===== src/rtl/operand_pair_scheduler_pkg.sv =====
// ----------------------------------------------------------------------------
// operand_pair_scheduler_pkg
// Shared constants, FSM state type, pair-beat record and a saturating
// increment helper for the operand pair scheduler.
// ----------------------------------------------------------------------------
package operand_pair_scheduler_pkg;

    localparam int unsigned BITMASK_LENGTH     = 8;
    localparam int unsigned INDEX_BITWIDTH     = 3;   // clog2(BITMASK_LENGTH)
    localparam int unsigned ACC_COUNT_BITWIDTH = 16;

    typedef enum logic [0:0] {
        StIdle,
        StIssue
    } state_t;

    typedef struct packed {
        logic [INDEX_BITWIDTH-1:0] idx_a;
        logic [INDEX_BITWIDTH-1:0] idx_w;
        logic                      first;
        logic                      last_pair;
        logic                      nop;
        logic                      acc_done;
    } pair_beat_t;

    // Counter increment that sticks at all-ones instead of wrapping.
    function automatic logic [ACC_COUNT_BITWIDTH-1:0] sat_inc(
        input logic [ACC_COUNT_BITWIDTH-1:0] v
    );
        return (&v) ? v : v + ACC_COUNT_BITWIDTH'(1);
    endfunction

endpackage


===== src/rtl/operand_pair_scheduler_lsb_pair_picker.sv =====
// ----------------------------------------------------------------------------
// operand_pair_scheduler_lsb_pair_picker
// Combinational: picks the lowest set bit p of the remaining mutual mask and
// converts it into dense indices into the activation and weight clusters.
// Ports:
//   i_rem        remaining mutual (A&W) mask
//   i_bitmask_a  activation bitmask
//   i_bitmask_w  weight bitmask
//   o_p          one-hot lowest set bit of i_rem (0 when i_rem is empty)
//   o_idx_a      popcount of i_bitmask_a below p
//   o_idx_w      popcount of i_bitmask_w below p
//   o_rem_next   i_rem with p cleared
//   o_single_bit i_rem has exactly one bit set
// ----------------------------------------------------------------------------
module operand_pair_scheduler_lsb_pair_picker
    import operand_pair_scheduler_pkg::*;
(
    input  logic [BITMASK_LENGTH-1:0] i_rem,
    input  logic [BITMASK_LENGTH-1:0] i_bitmask_a,
    input  logic [BITMASK_LENGTH-1:0] i_bitmask_w,
    output logic [BITMASK_LENGTH-1:0] o_p,
    output logic [INDEX_BITWIDTH-1:0] o_idx_a,
    output logic [INDEX_BITWIDTH-1:0] o_idx_w,
    output logic [BITMASK_LENGTH-1:0] o_rem_next,
    output logic                      o_single_bit
);

    localparam logic [BITMASK_LENGTH-1:0] LsbOne = BITMASK_LENGTH'(1);

    logic [BITMASK_LENGTH-1:0] w_below;

    always_comb begin
        o_p          = i_rem & (~i_rem + LsbOne);
        // Bits strictly below p; forced empty when there is no p so an
        // empty mask yields index 0 rather than a full popcount.
        w_below      = (i_rem == '0) ? '0 : (o_p - LsbOne);
        o_rem_next   = i_rem & ~o_p;
        o_single_bit = (i_rem != '0) && ((i_rem & (i_rem - LsbOne)) == '0);
        o_idx_a      = '0;
        o_idx_w      = '0;
        // p is at most the top bit, so at most BITMASK_LENGTH-1 bits count.
        for (int i = 0; i < BITMASK_LENGTH; i++) begin
            o_idx_a = o_idx_a + INDEX_BITWIDTH'(w_below[i] & i_bitmask_a[i]);
            o_idx_w = o_idx_w + INDEX_BITWIDTH'(w_below[i] & i_bitmask_w[i]);
        end
    end

endmodule


===== src/rtl/operand_pair_scheduler.sv =====
// ----------------------------------------------------------------------------
// operand_pair_scheduler
// Accepts one sparse cluster (weight/activation bitmasks + end-of-dot-product
// flag) per handshake and streams its matched operand pairs, one per cycle,
// as dense indices with first/last/nop/done markers. Keeps a saturating
// per-dot-product pair counter.
// Ports:
//   clock, resetn                 clock, async active-low reset
//   in_valid/in_ready             cluster handshake
//   in_bitmask_w/in_bitmask_a     cluster bitmasks
//   in_last                       cluster ends the dot product
//   out_valid/out_ready           pair beat handshake
//   out_idx_a/out_idx_w           dense indices of the pair
//   out_first/out_last_pair       first/last beat of the cluster
//   out_nop                       beat carries no pair
//   out_acc_done                  last beat of the dot product
//   out_acc_pairs                 real pairs in the dot product (on acc_done)
// ----------------------------------------------------------------------------
module operand_pair_scheduler
    import operand_pair_scheduler_pkg::*;
(
    input  logic                          clock,
    input  logic                          resetn,
    input  logic                          in_valid,
    output logic                          in_ready,
    input  logic [BITMASK_LENGTH-1:0]     in_bitmask_w,
    input  logic [BITMASK_LENGTH-1:0]     in_bitmask_a,
    input  logic                          in_last,
    output logic                          out_valid,
    input  logic                          out_ready,
    output logic [INDEX_BITWIDTH-1:0]     out_idx_a,
    output logic [INDEX_BITWIDTH-1:0]     out_idx_w,
    output logic                          out_first,
    output logic                          out_last_pair,
    output logic                          out_nop,
    output logic                          out_acc_done,
    output logic [ACC_COUNT_BITWIDTH-1:0] out_acc_pairs
);

    state_t                        r_state, w_state_next;
    logic [BITMASK_LENGTH-1:0]     r_bm_a, w_bm_a_next;
    logic [BITMASK_LENGTH-1:0]     r_bm_w, w_bm_w_next;
    logic [BITMASK_LENGTH-1:0]     r_rem, w_rem_next;
    logic                          r_last, w_last_next;
    logic                          r_first, w_first_next;
    logic [ACC_COUNT_BITWIDTH-1:0] r_cnt, w_cnt_next;

    logic [BITMASK_LENGTH-1:0]     w_pick_p;
    logic [INDEX_BITWIDTH-1:0]     w_pick_idx_a;
    logic [INDEX_BITWIDTH-1:0]     w_pick_idx_w;
    logic [BITMASK_LENGTH-1:0]     w_pick_rem_next;
    logic                          w_pick_single;

    logic                          w_valid;
    logic                          w_out_hs;
    logic                          w_accept;
    logic [BITMASK_LENGTH-1:0]     w_in_rem;
    pair_beat_t                    w_beat;

    operand_pair_scheduler_lsb_pair_picker u_lsb_pair_picker (
        .i_rem        (r_rem),
        .i_bitmask_a  (r_bm_a),
        .i_bitmask_w  (r_bm_w),
        .o_p          (w_pick_p),
        .o_idx_a      (w_pick_idx_a),
        .o_idx_w      (w_pick_idx_w),
        .o_rem_next   (w_pick_rem_next),
        .o_single_bit (w_pick_single)
    );

    // Beat decode; everything is gated by w_valid so IDLE drives zeros even
    // though the mask registers keep stale contents.
    always_comb begin
        w_valid          = (r_state == StIssue);
        w_beat           = '0;
        if (w_valid) begin
            // An ISSUE state with an empty mask is the NOP beat of an empty
            // last cluster.
            w_beat.nop       = (w_pick_p == '0);
            w_beat.idx_a     = w_pick_idx_a;
            w_beat.idx_w     = w_pick_idx_w;
            w_beat.first     = r_first;
            w_beat.last_pair = w_beat.nop | w_pick_single;
            w_beat.acc_done  = w_beat.last_pair & r_last;
        end
        w_out_hs         = w_valid & out_ready;
        in_ready         = resetn & (~w_valid | (out_ready & w_beat.last_pair));
        w_accept         = in_valid & in_ready;
        w_in_rem         = in_bitmask_a & in_bitmask_w;

        out_valid        = w_valid;
        out_idx_a        = w_beat.idx_a;
        out_idx_w        = w_beat.idx_w;
        out_first        = w_beat.first;
        out_last_pair    = w_beat.last_pair;
        out_nop          = w_beat.nop;
        out_acc_done     = w_beat.acc_done;
        // Include the beat on screen so the total is complete at acc_done.
        if (w_beat.acc_done && !w_beat.nop) begin
            out_acc_pairs = sat_inc(r_cnt);
        end else begin
            out_acc_pairs = r_cnt;
        end
    end

    // Next-state: a new cluster load takes priority, which also covers the
    // back-to-back case where it coincides with the last beat handshake.
    always_comb begin
        w_state_next = r_state;
        w_bm_a_next  = r_bm_a;
        w_bm_w_next  = r_bm_w;
        w_rem_next   = r_rem;
        w_last_next  = r_last;
        w_first_next = r_first;
        w_cnt_next   = r_cnt;

        if (w_accept) begin
            w_bm_a_next  = in_bitmask_a;
            w_bm_w_next  = in_bitmask_w;
            w_rem_next   = w_in_rem;
            w_last_next  = in_last;
            w_first_next = 1'b1;
            w_state_next = ((w_in_rem != '0) || in_last) ? StIssue : StIdle;
        end else if (w_out_hs) begin
            w_rem_next   = w_pick_rem_next;
            w_first_next = 1'b0;
            if (w_beat.last_pair) begin
                w_state_next = StIdle;
            end
        end

        if (w_out_hs) begin
            if (w_beat.acc_done) begin
                w_cnt_next = '0;
            end else if (!w_beat.nop) begin
                w_cnt_next = sat_inc(r_cnt);
            end
        end
    end

    always_ff @(posedge clock or negedge resetn) begin
        if (!resetn) begin
            r_state <= StIdle;
            r_bm_a  <= '0;
            r_bm_w  <= '0;
            r_rem   <= '0;
            r_last  <= 1'b0;
            r_first <= 1'b0;
            r_cnt   <= '0;
        end else begin
            r_state <= w_state_next;
            r_bm_a  <= w_bm_a_next;
            r_bm_w  <= w_bm_w_next;
            r_rem   <= w_rem_next;
            r_last  <= w_last_next;
            r_first <= w_first_next;
            r_cnt   <= w_cnt_next;
        end
    end

endmodule


===== config.mk =====
export PLATFORM = ihp-sg13g2
export DESIGN_NAME = operand_pair_scheduler
export DESIGN_NICKNAME = d
export VERILOG_FILES = /design/src/rtl/operand_pair_scheduler_pkg.sv /design/src/rtl/operand_pair_scheduler_lsb_pair_picker.sv /design/src/rtl/operand_pair_scheduler.sv
export SDC_FILE = /design/constraint.sdc
export NUM_CORES = 1
export LEC_CHECK = 0
export ABC_CLOCK_PERIOD_IN_PS = 3000
export BUFFER_PORTS_ARGS = -buffer_cell sg13g2_buf_2
export CAP_MARGIN = 10
export CORE_MARGIN = 30
export CORE_UTILIZATION = 50
export DETAILED_ROUTE_END_ITERATION = 8
export PLACE_DENSITY = 0.71
export SETUP_SLACK_MARGIN = 0.05
export SYNTH_ARGS = -nofsm -noshare
export SYNTH_HDL_FRONTEND = slang
export SYNTH_HIERARCHICAL = 1
export SYNTH_SLANG_ARGS = --single-unit

===== constraint.sdc =====
create_clock -name clock -period 3 [get_ports clock]
set_clock_uncertainty 0.1 [all_clocks]
set_input_delay 0.15 -clock clock [delete_from_list [all_inputs] [get_ports clock]]
set_output_delay 0.15 -clock clock [all_outputs]
set_load 0.005 [all_outputs]

===== ihp-sg13g2_excerpts/config.mk =====
# Some lines of ihp-sg13g2/config.mk
# A value set with ?= is a default, which the design's own settings replace.
export DONT_USE_CELLS += \
sg13g2_lgcp_1 \
sg13g2_sighold \
sg13g2_slgcp_1 \
sg13g2_dfrbp_2
export MIN_ROUTING_LAYER    ?= Metal2
export MAX_ROUTING_LAYER    ?= Metal5

===== ihp-sg13g2_excerpts/tech.lef =====
# Some lines of ihp-sg13g2/lef/sg13g2_tech.lef
LAYER Metal1
  TYPE ROUTING ;
  DIRECTION HORIZONTAL ;
  PITCH 0.42 ;
  WIDTH 0.16 ;
END Metal1
LAYER Metal2
  TYPE ROUTING ;
  DIRECTION VERTICAL ;
  PITCH 0.48 ;
  WIDTH 0.20 ;
END Metal2
LAYER Metal3
  TYPE ROUTING ;
  DIRECTION HORIZONTAL ;
  PITCH 0.42 ;
  WIDTH 0.20 ;
END Metal3
LAYER Metal4
  TYPE ROUTING ;
  DIRECTION VERTICAL ;
  PITCH 0.48 ;
  WIDTH 0.20 ;
END Metal4
LAYER Metal5
  TYPE ROUTING ;
  DIRECTION HORIZONTAL ;
  PITCH 0.42 ;
  WIDTH 0.20 ;
END Metal5
# Some lines of ihp-sg13g2/lef/sg13g2_stdcell.lef
SITE CoreSite
  CLASS CORE ;
  SIZE 0.48 BY 3.78 ;
END CoreSite

===== ihp-sg13g2_excerpts/setRC.tcl =====
# Some lines of ihp-sg13g2/setRC.tcl
# Resistance in kohm and capacitance in pF, per um of wire. Final timing uses extracted values instead.
set_layer_rc -layer Metal2 -resistance 2.53519E-03 -capacitance 1.69121E-04
set_layer_rc -layer Metal3 -resistance 1.54329E-03 -capacitance 1.82832E-04
set_layer_rc -layer Metal4 -resistance 6.31424E-04 -capacitance 1.66454E-04
set_layer_rc -layer Metal5 -resistance 6.84051E-04 -capacitance 8.57431E-05
set_wire_rc -signal -resistance 2.07259E-03 -capacitance 1.73072E-04
set_wire_rc -clock -resistance 2.48603E-03 -capacitance 1.44812E-04

===== ihp-sg13g2_excerpts/cells.lib =====
/* Excerpt of the cell library that the flow read, with its values unchanged. Cells: for some kinds
   of gate, the type with the most total area after synthesis. Some cells of the worst setup path
   after synthesis are included. Some of that path's arcs have their delay table, with only the
   index points near the path's slews and loads. Of an arc's conditions, only those that set its
   delay on the path are kept. Further tables are examples, with their first few index points only.
   Other cells, attributes and tables are omitted. */
/* ihp-sg13g2/lib/sg13g2_stdcell_typ_1p20V_25C.lib */
library (sg13g2_stdcell_typ_1p20V_25C) {
  delay_model : table_lookup;
  capacitive_load_unit (1,pf);
  leakage_power_unit : "1pW";
  time_unit : "1ns";
  voltage_unit : "1V";
  nom_temperature : 25;
  nom_voltage : 1.2;
  operating_conditions (sg13g2_stdcell_typ_1p20V_25C) {
    process : 1;
    temperature : 25;
    voltage : 1.2;
  }
  lu_table_template (TIMING_DELAY_7x7ds1) {
    variable_1 : input_net_transition;
    variable_2 : total_output_net_capacitance;
  }
  power_lut_template (passive_POWER_7x1ds1) {
    variable_1 : input_transition_time;
  }
  cell (sg13g2_a21oi_1) {
    area : 9.072;
    cell_leakage_power : 114.477;
    pin (Y) {
      direction : "output";
      function : "!((A1*A2)+B1)";
    }
    pin (A1) {
      direction : "input";
      capacitance : 0.00301392;
    }
    pin (A2) {
      direction : "input";
      capacitance : 0.00304949;
    }
    pin (B1) {
      direction : "input";
      capacitance : 0.00287829;
    }
  }
  cell (sg13g2_and2_1) {
    area : 9.072;
    pin (X) {
      direction : "output";
      function : "(A*B)";
      timing () {
        related_pin : "B";
        timing_sense : positive_unate;
        timing_type : combinational;
        cell_fall (TIMING_DELAY_7x7ds1) {
          index_1 ("0.0186, 0.0966");
          index_2 ("0.001, 0.0234, 0.039");
          values ( \
            "0.0614448, 0.117965, 0.153018", \
            "0.0973659, 0.155017, 0.190214" \
          );
        }
      }
    }
    pin (A) {
      direction : "input";
      capacitance : 0.00254256;
    }
    pin (B) {
      direction : "input";
      capacitance : 0.00253612;
    }
  }
  cell (sg13g2_buf_2) {
    area : 9.072;
    pin (X) {
      direction : "output";
      function : "A";
      timing () {
        related_pin : "A";
        timing_sense : positive_unate;
        timing_type : combinational;
        cell_rise (TIMING_DELAY_7x7ds1) {
          index_1 ("0.0966, 0.174, 0.3294");
          index_2 ("0.001, 0.0468, 0.078, 0.1296");
          values ( \
            "0.0935084, 0.164723, 0.20844, 0.280341", \
            "0.117733, 0.190429, 0.234213, 0.306203", \
            "0.152792, 0.229717, 0.272788, 0.344359" \
          );
        }
      }
    }
    pin (A) {
      direction : "input";
      capacitance : 0.00261926;
    }
  }
  cell (sg13g2_dfrbpq_1) {
    area : 48.9888;
    cell_leakage_power : 510.516;
    pin (Q) {
      direction : "output";
      function : "IQ";
      timing () {
        related_pin : "CLK";
        timing_sense : non_unate;
        timing_type : rising_edge;
        cell_rise (TIMING_DELAY_7x7ds1) {
          index_1 ("0.0186, 0.0966");
          index_2 ("0.0234, 0.039");
          values ( \
            "0.221556, 0.264872", \
            "0.259702, 0.303134" \
          );
        }
      }
    }
    pin (CLK) {
      direction : "input";
      capacitance : 0.00276968;
      internal_power () {
        rise_power (passive_POWER_7x1ds1) {
          index_1 ("0.0186, 0.0966, 0.174");
          values ( \
            "0.0110468, 0.0106605, 0.0106869" \
          );
        }
      }
    }
    pin (D) {
      direction : "input";
      capacitance : 0.00141962;
    }
    pin (RESET_B) {
      direction : "input";
      capacitance : 0.00508666;
    }
    ff (IQ,IQN) {
      clear : "RESET_B'";
      clocked_on : "CLK";
      next_state : "D";
    }
  }
  cell (sg13g2_mux2_1) {
    area : 18.144;
    cell_leakage_power : 246.339;
    pin (X) {
      direction : "output";
      function : "(!S*A0)+(S*A1)";
      timing () {
        related_pin : "S";
        timing_sense : negative_unate;
        timing_type : combinational;
        when : "(A0 * !A1)";
        cell_fall (TIMING_DELAY_7x7ds1) {
          index_1 ("0.0186, 0.0966, 0.174");
          index_2 ("0.001, 0.0234");
          values ( \
            "0.138607, 0.204684", \
            "0.171992, 0.237997", \
            "0.193266, 0.259153" \
          );
        }
      }
    }
    pin (A0) {
      direction : "input";
      capacitance : 0.00278055;
    }
    pin (A1) {
      direction : "input";
      capacitance : 0.00288461;
    }
    pin (S) {
      direction : "input";
      capacitance : 0.00505031;
    }
  }
  cell (sg13g2_nand2_1) {
    area : 7.2576;
    pin (Y) {
      direction : "output";
      function : "!(A*B)";
      timing () {
        related_pin : "B";
        timing_sense : negative_unate;
        timing_type : combinational;
        cell_rise (TIMING_DELAY_7x7ds1) {
          index_1 ("0.0186, 0.0966, 0.174");
          index_2 ("0.001, 0.0234");
          values ( \
            "0.0264791, 0.090237", \
            "0.0522366, 0.133473", \
            "0.0659379, 0.1681" \
          );
        }
      }
    }
    pin (A) {
      direction : "input";
      capacitance : 0.00288593;
    }
    pin (B) {
      direction : "input";
      capacitance : 0.00297812;
    }
  }
  cell (sg13g2_nor2_1) {
    area : 7.2576;
    pin (Y) {
      direction : "output";
      function : "!(A+B)";
      timing () {
        related_pin : "B";
        timing_sense : negative_unate;
        timing_type : combinational;
        cell_fall (TIMING_DELAY_7x7ds1) {
          index_1 ("0.0966, 0.174");
          index_2 ("0.001, 0.0234, 0.039");
          values ( \
            "0.0431965, 0.119781, 0.157191", \
            "0.0545436, 0.154157, 0.198188" \
          );
        }
      }
    }
    pin (A) {
      direction : "input";
      capacitance : 0.00304068;
    }
    pin (B) {
      direction : "input";
      capacitance : 0.00291906;
    }
  }
  cell (sg13g2_o21ai_1) {
    area : 9.072;
    pin (Y) {
      direction : "output";
      function : "!((A1+A2)*B1)";
      timing () {
        related_pin : "A1";
        timing_sense : negative_unate;
        timing_type : combinational;
        cell_rise (TIMING_DELAY_7x7ds1) {
          index_1 ("0.0186, 0.0966, 0.174, 0.3294");
          index_2 ("0.001, 0.0234, 0.039");
          values ( \
            "0.0668415, 0.223627, 0.330984", \
            "0.0953483, 0.256032, 0.363672", \
            "0.113884, 0.283765, 0.391799", \
            "0.14018, 0.334521, 0.447091" \
          );
        }
      }
    }
    pin (A1) {
      direction : "input";
      capacitance : 0.00337155;
    }
    pin (A2) {
      direction : "input";
      capacitance : 0.0033406;
    }
    pin (B1) {
      direction : "input";
      capacitance : 0.00320963;
    }
  }
}

# --- Use of the excerpt's cells after synthesis ---
synth_cell_usage:
  columns: ["cell", "count", "total_area_um2"]
  rows:
  - ["dfrbpq_1", 43, 2106.5]
  - ["a21oi_1", 51, 462.7]
  - ["mux2_1", 24, 435.5]
  - ["and2_1", 35, 317.5]
  - ["o21ai_1", 34, 308.4]
  - ["nor2_1", 27, 196.0]
  - ["nand2_1", 22, 159.7]
  - ["buf_2", 4, 36.3]
  - ["types not in the excerpt (24)", 158, 1716.2]
  - ["all cells", 398, 5738.7]

# --- Cell delays on the worst setup path before layout ---
# OpenSTA, ideal clock, no wires.
synth_launch:
  path_type: "register to register"
  launch_clock_arrival_ns: 0.0000
synth_path_arcs:
  columns: ["cell", "arc", "edges", "in_slew_ns", "output_load_pF", "arc_delay_ns"]
  rows:
  - ["dfrbpq_1", "CLK -> Q", "rise -> rise", 0.0000, 0.0256, 0.2186]
  - ["nor2_1", "A -> Y", "rise -> fall", 0.1121, 0.0081, 0.0784]
  - ["buf_2", "A -> X", "fall -> fall", 0.0529, 0.0268, 0.1120]
  - ["nand2_1", "B -> Y", "fall -> rise", 0.0538, 0.0220, 0.1051]
  - ["nor2_1", "B -> Y", "rise -> fall", 0.1052, 0.0053, 0.0598]
  - ["and2_1", "B -> X", "fall -> fall", 0.0402, 0.0030, 0.0764]
  - ["nor4_1", "C -> Y", "fall -> rise", 0.0225, 0.0118, 0.2280]
  - ["a21oi_1", "A2 -> Y", "rise -> fall", 0.2561, 0.0115, 0.1665]
  - ["o21ai_1", "A1 -> Y", "fall -> rise", 0.1232, 0.0023, 0.1112]
  - ["buf_1", "A -> X", "rise -> rise", 0.0689, 0.0280, 0.1501]
  - ["buf_2", "A -> X", "rise -> rise", 0.1224, 0.0510, 0.1791]
  - ["mux2_1", "S -> X", "rise -> fall", 0.1132, 0.0014, 0.1778]
synth_capture:
  arrival_time_ns: 1.6630
  required_ns: 2.7781
  setup_slack_ns: 1.1152

==> out/results.ini <==
[synthesis]
syn_inst = 394
syn_nets = 415
syn_avg_cell_area_um2 = 14.23
ys_warn_count = 4
syn-cell-area_um2 = 5605

[power]
p_int_uw = 1643
irDropWorstVdd_v = 0.004427
swShare = 0.3510
powerDensity_nw_per_um2 = 397.6
power.switching_uw = 888.5
p_leak_uw = 0.3037
seq_power_share = 0.452
clockPowerShare = 0.100
p_comb_frac = 0.447
finalPower_uw = 2531

[layout]
fin_area_um2 = 6367
area_growth_pct = 13.60
final_nets = 493
drive_above_1_share = 0.1342
antenna_cells = 0

[die]
initial_core_util = 0.5200
pin_count = 49
die_h_um = 165.9
die-area_um2 = 27510
die_width_um = 165.9
num_rows = 27
core-area_um2 = 10780
taps = 0

[timing]
worst_pin_slew_ns = 0.3795
drv_fanout = 0
fmax_mhz = 368.4
rsz0062_at_grt = false
setup_viol = 0
slew_headroom = 0.8487
fin_crit_sh = 0.9048
setup-tns-final_ns = 0
hold_viol_final = 0
slew_violations = 0
min_period_ns = 2.714

[cts]
cts_tree = built
clk_pin_slew_ns = 0.05
clock_latency_ns = 0.24
cts.path.max_buffers = 2
cts_setup_buffers = 0
cts_made_buffers = 9
ctsResizeCount = 0
htreeDepth = 3
ctsHoldBuffers = 5
cts.sinks = 41
clock_tree.root_cell = buf_4

[routing]
drcViolationCount = 0
avgViaCountPerCell = 6.396
ant_nets = 0
wirelength_mm = 12.20
post_drt_wl_per_cell_um = 25.57
dr.pass1.iters = 4
first_iter_violations = 203
num_vias = 3051

[global_routing]
antenna_found_initial = 0
grt_remaining_overflow = 0
grt_max_degree = 9
grt_pass1_wl_mm = 18.93
grt_usage = 0.05860
grt_pass1_vias = 2962

[worst_setup_path]
critPathCaptureType = flip-flop
cpMaxStageDelayCell = dlygate4sd3_1
cp.arrival_ns = 2.72
cp-endpoint = r_rem[5]
reg2regPathDepth = 12
max_stage_delay_ns = 0.40
worstReg2RegStart = r_rem[1]
required_ns = 3.01
r2r-end = r_rem[5]
r2r_slack_ns = 0.29
path_max_fanout = 8
critical_path_class = reg -> reg
critPathLaunchType = flip-flop
startpoint = r_rem[1]
crit_chain = nor2_1 -> buf_1 -> nand2_2 -> nor2_1 -> nor4_1 -> a21oi_1 -> o21ai_1 -> buf_1 -> buf_2 -> nand3_1 -> dlygate4sd3_1 -> o21ai_1

[place]
io_buffers = 48
hpwl_mm = 9.800
gp_routability_congestion = 0.5023
dpl_cell_area_um2 = 6051

[run_status]
status = complete, no violations

[flow_run]
maxCapViolations = 0

[hold_path]
hold_class = in -> reg

## critical path: cells and delay by family, from the launching register on
kind	cells	cell delay (ns)
AO/OA/AOI/OAI	3	0.60
flip-flops	1	0.25
buffers and inverters	4	0.91
AND/OR/NAND/NOR	5	0.73
## worst min path at each step
stage / startpoint / endpoint / slack (ns) / depth (start not counted)
floorplan: resetn / out_valid / 0.15 / 0
global placement: r_first / r_first / 0.21 / 1
detailed placement: r_first / r_first / 0.21 / 1
CTS: in_bitmask_a[7] / r_rem[7] / 0.003 / 3
global route: in_bitmask_a[1] / r_bm_a[1] / -0.0002 / 2
finish: in_bitmask_a[7] / r_rem[7] / 0.02 / 3
## registers in the layout (all words and copies together), names as in the netlist
| name | cells |
|---|---|
| out_valid | 1 |
| r_last | 1 |
| r_first | 1 |
| r_cnt | 16 |
| r_bm_w | 7 |
| r_bm_a | 7 |
| r_rem | 8 |
## power groups by stage
stage	clock network [uW]	logic, uW	registers (uW)
floorplan	0	843	1110
global placement	0	1100	1150
detailed placement	0	1120	1160
CTS	260	1130	1150
global route	282	1250	1160
finish	254	1130	1150
## layer usage
metal | part of all wire | wire length, um | GRT usage
Metal5 | 0 | 0 | 0
Metal4 | 0.036 | 441 | 0.0007954
Metal3 | 0.40 | 4932 | 0.08371
Metal2 | 0.56 | 6825 | 0.1584
## stage by stage
stage	cells	worst slack (ns)	hold WS, ns	utilization
3_3_place_gp	452	0.7674	0.2138	0.5614
2_1_floorplan	394	1.160	0.1456	-
5_1_grt	477	0.05203	-0.0001627	0.5907
4_1_cts	473	0.3225	0.003124	0.5847
3_5_place_dp	452	0.6611	0.2109	0.5614
6_report	477	0.2857	0.01627	0.5907
## cells in the final DEF (no fill, tap or decap), types with 19 or more instances in the layout
cell and count:
nor2_1 27, nand2_1 22, mux2_1 22, a21oi_1 51, and2_1 35, inv_1 19
o21ai_1 34, dfrbpq_1 41, buf_2 49, buf_1 30
## area by class of cell
cell class | instances | area (um^2)
fill | 610 | 4411
inverter | 12 | 65.32
clock inverter | 7 | 38.10
sequential | 41 | 2009
timing repair buffer | 88 | 809.2
tie | 1 | 7.258
clock buffer | 9 | 130.6
multi-input combinational | 319 | 3308
Note: power is estimated with default switching activity, not from simulation.
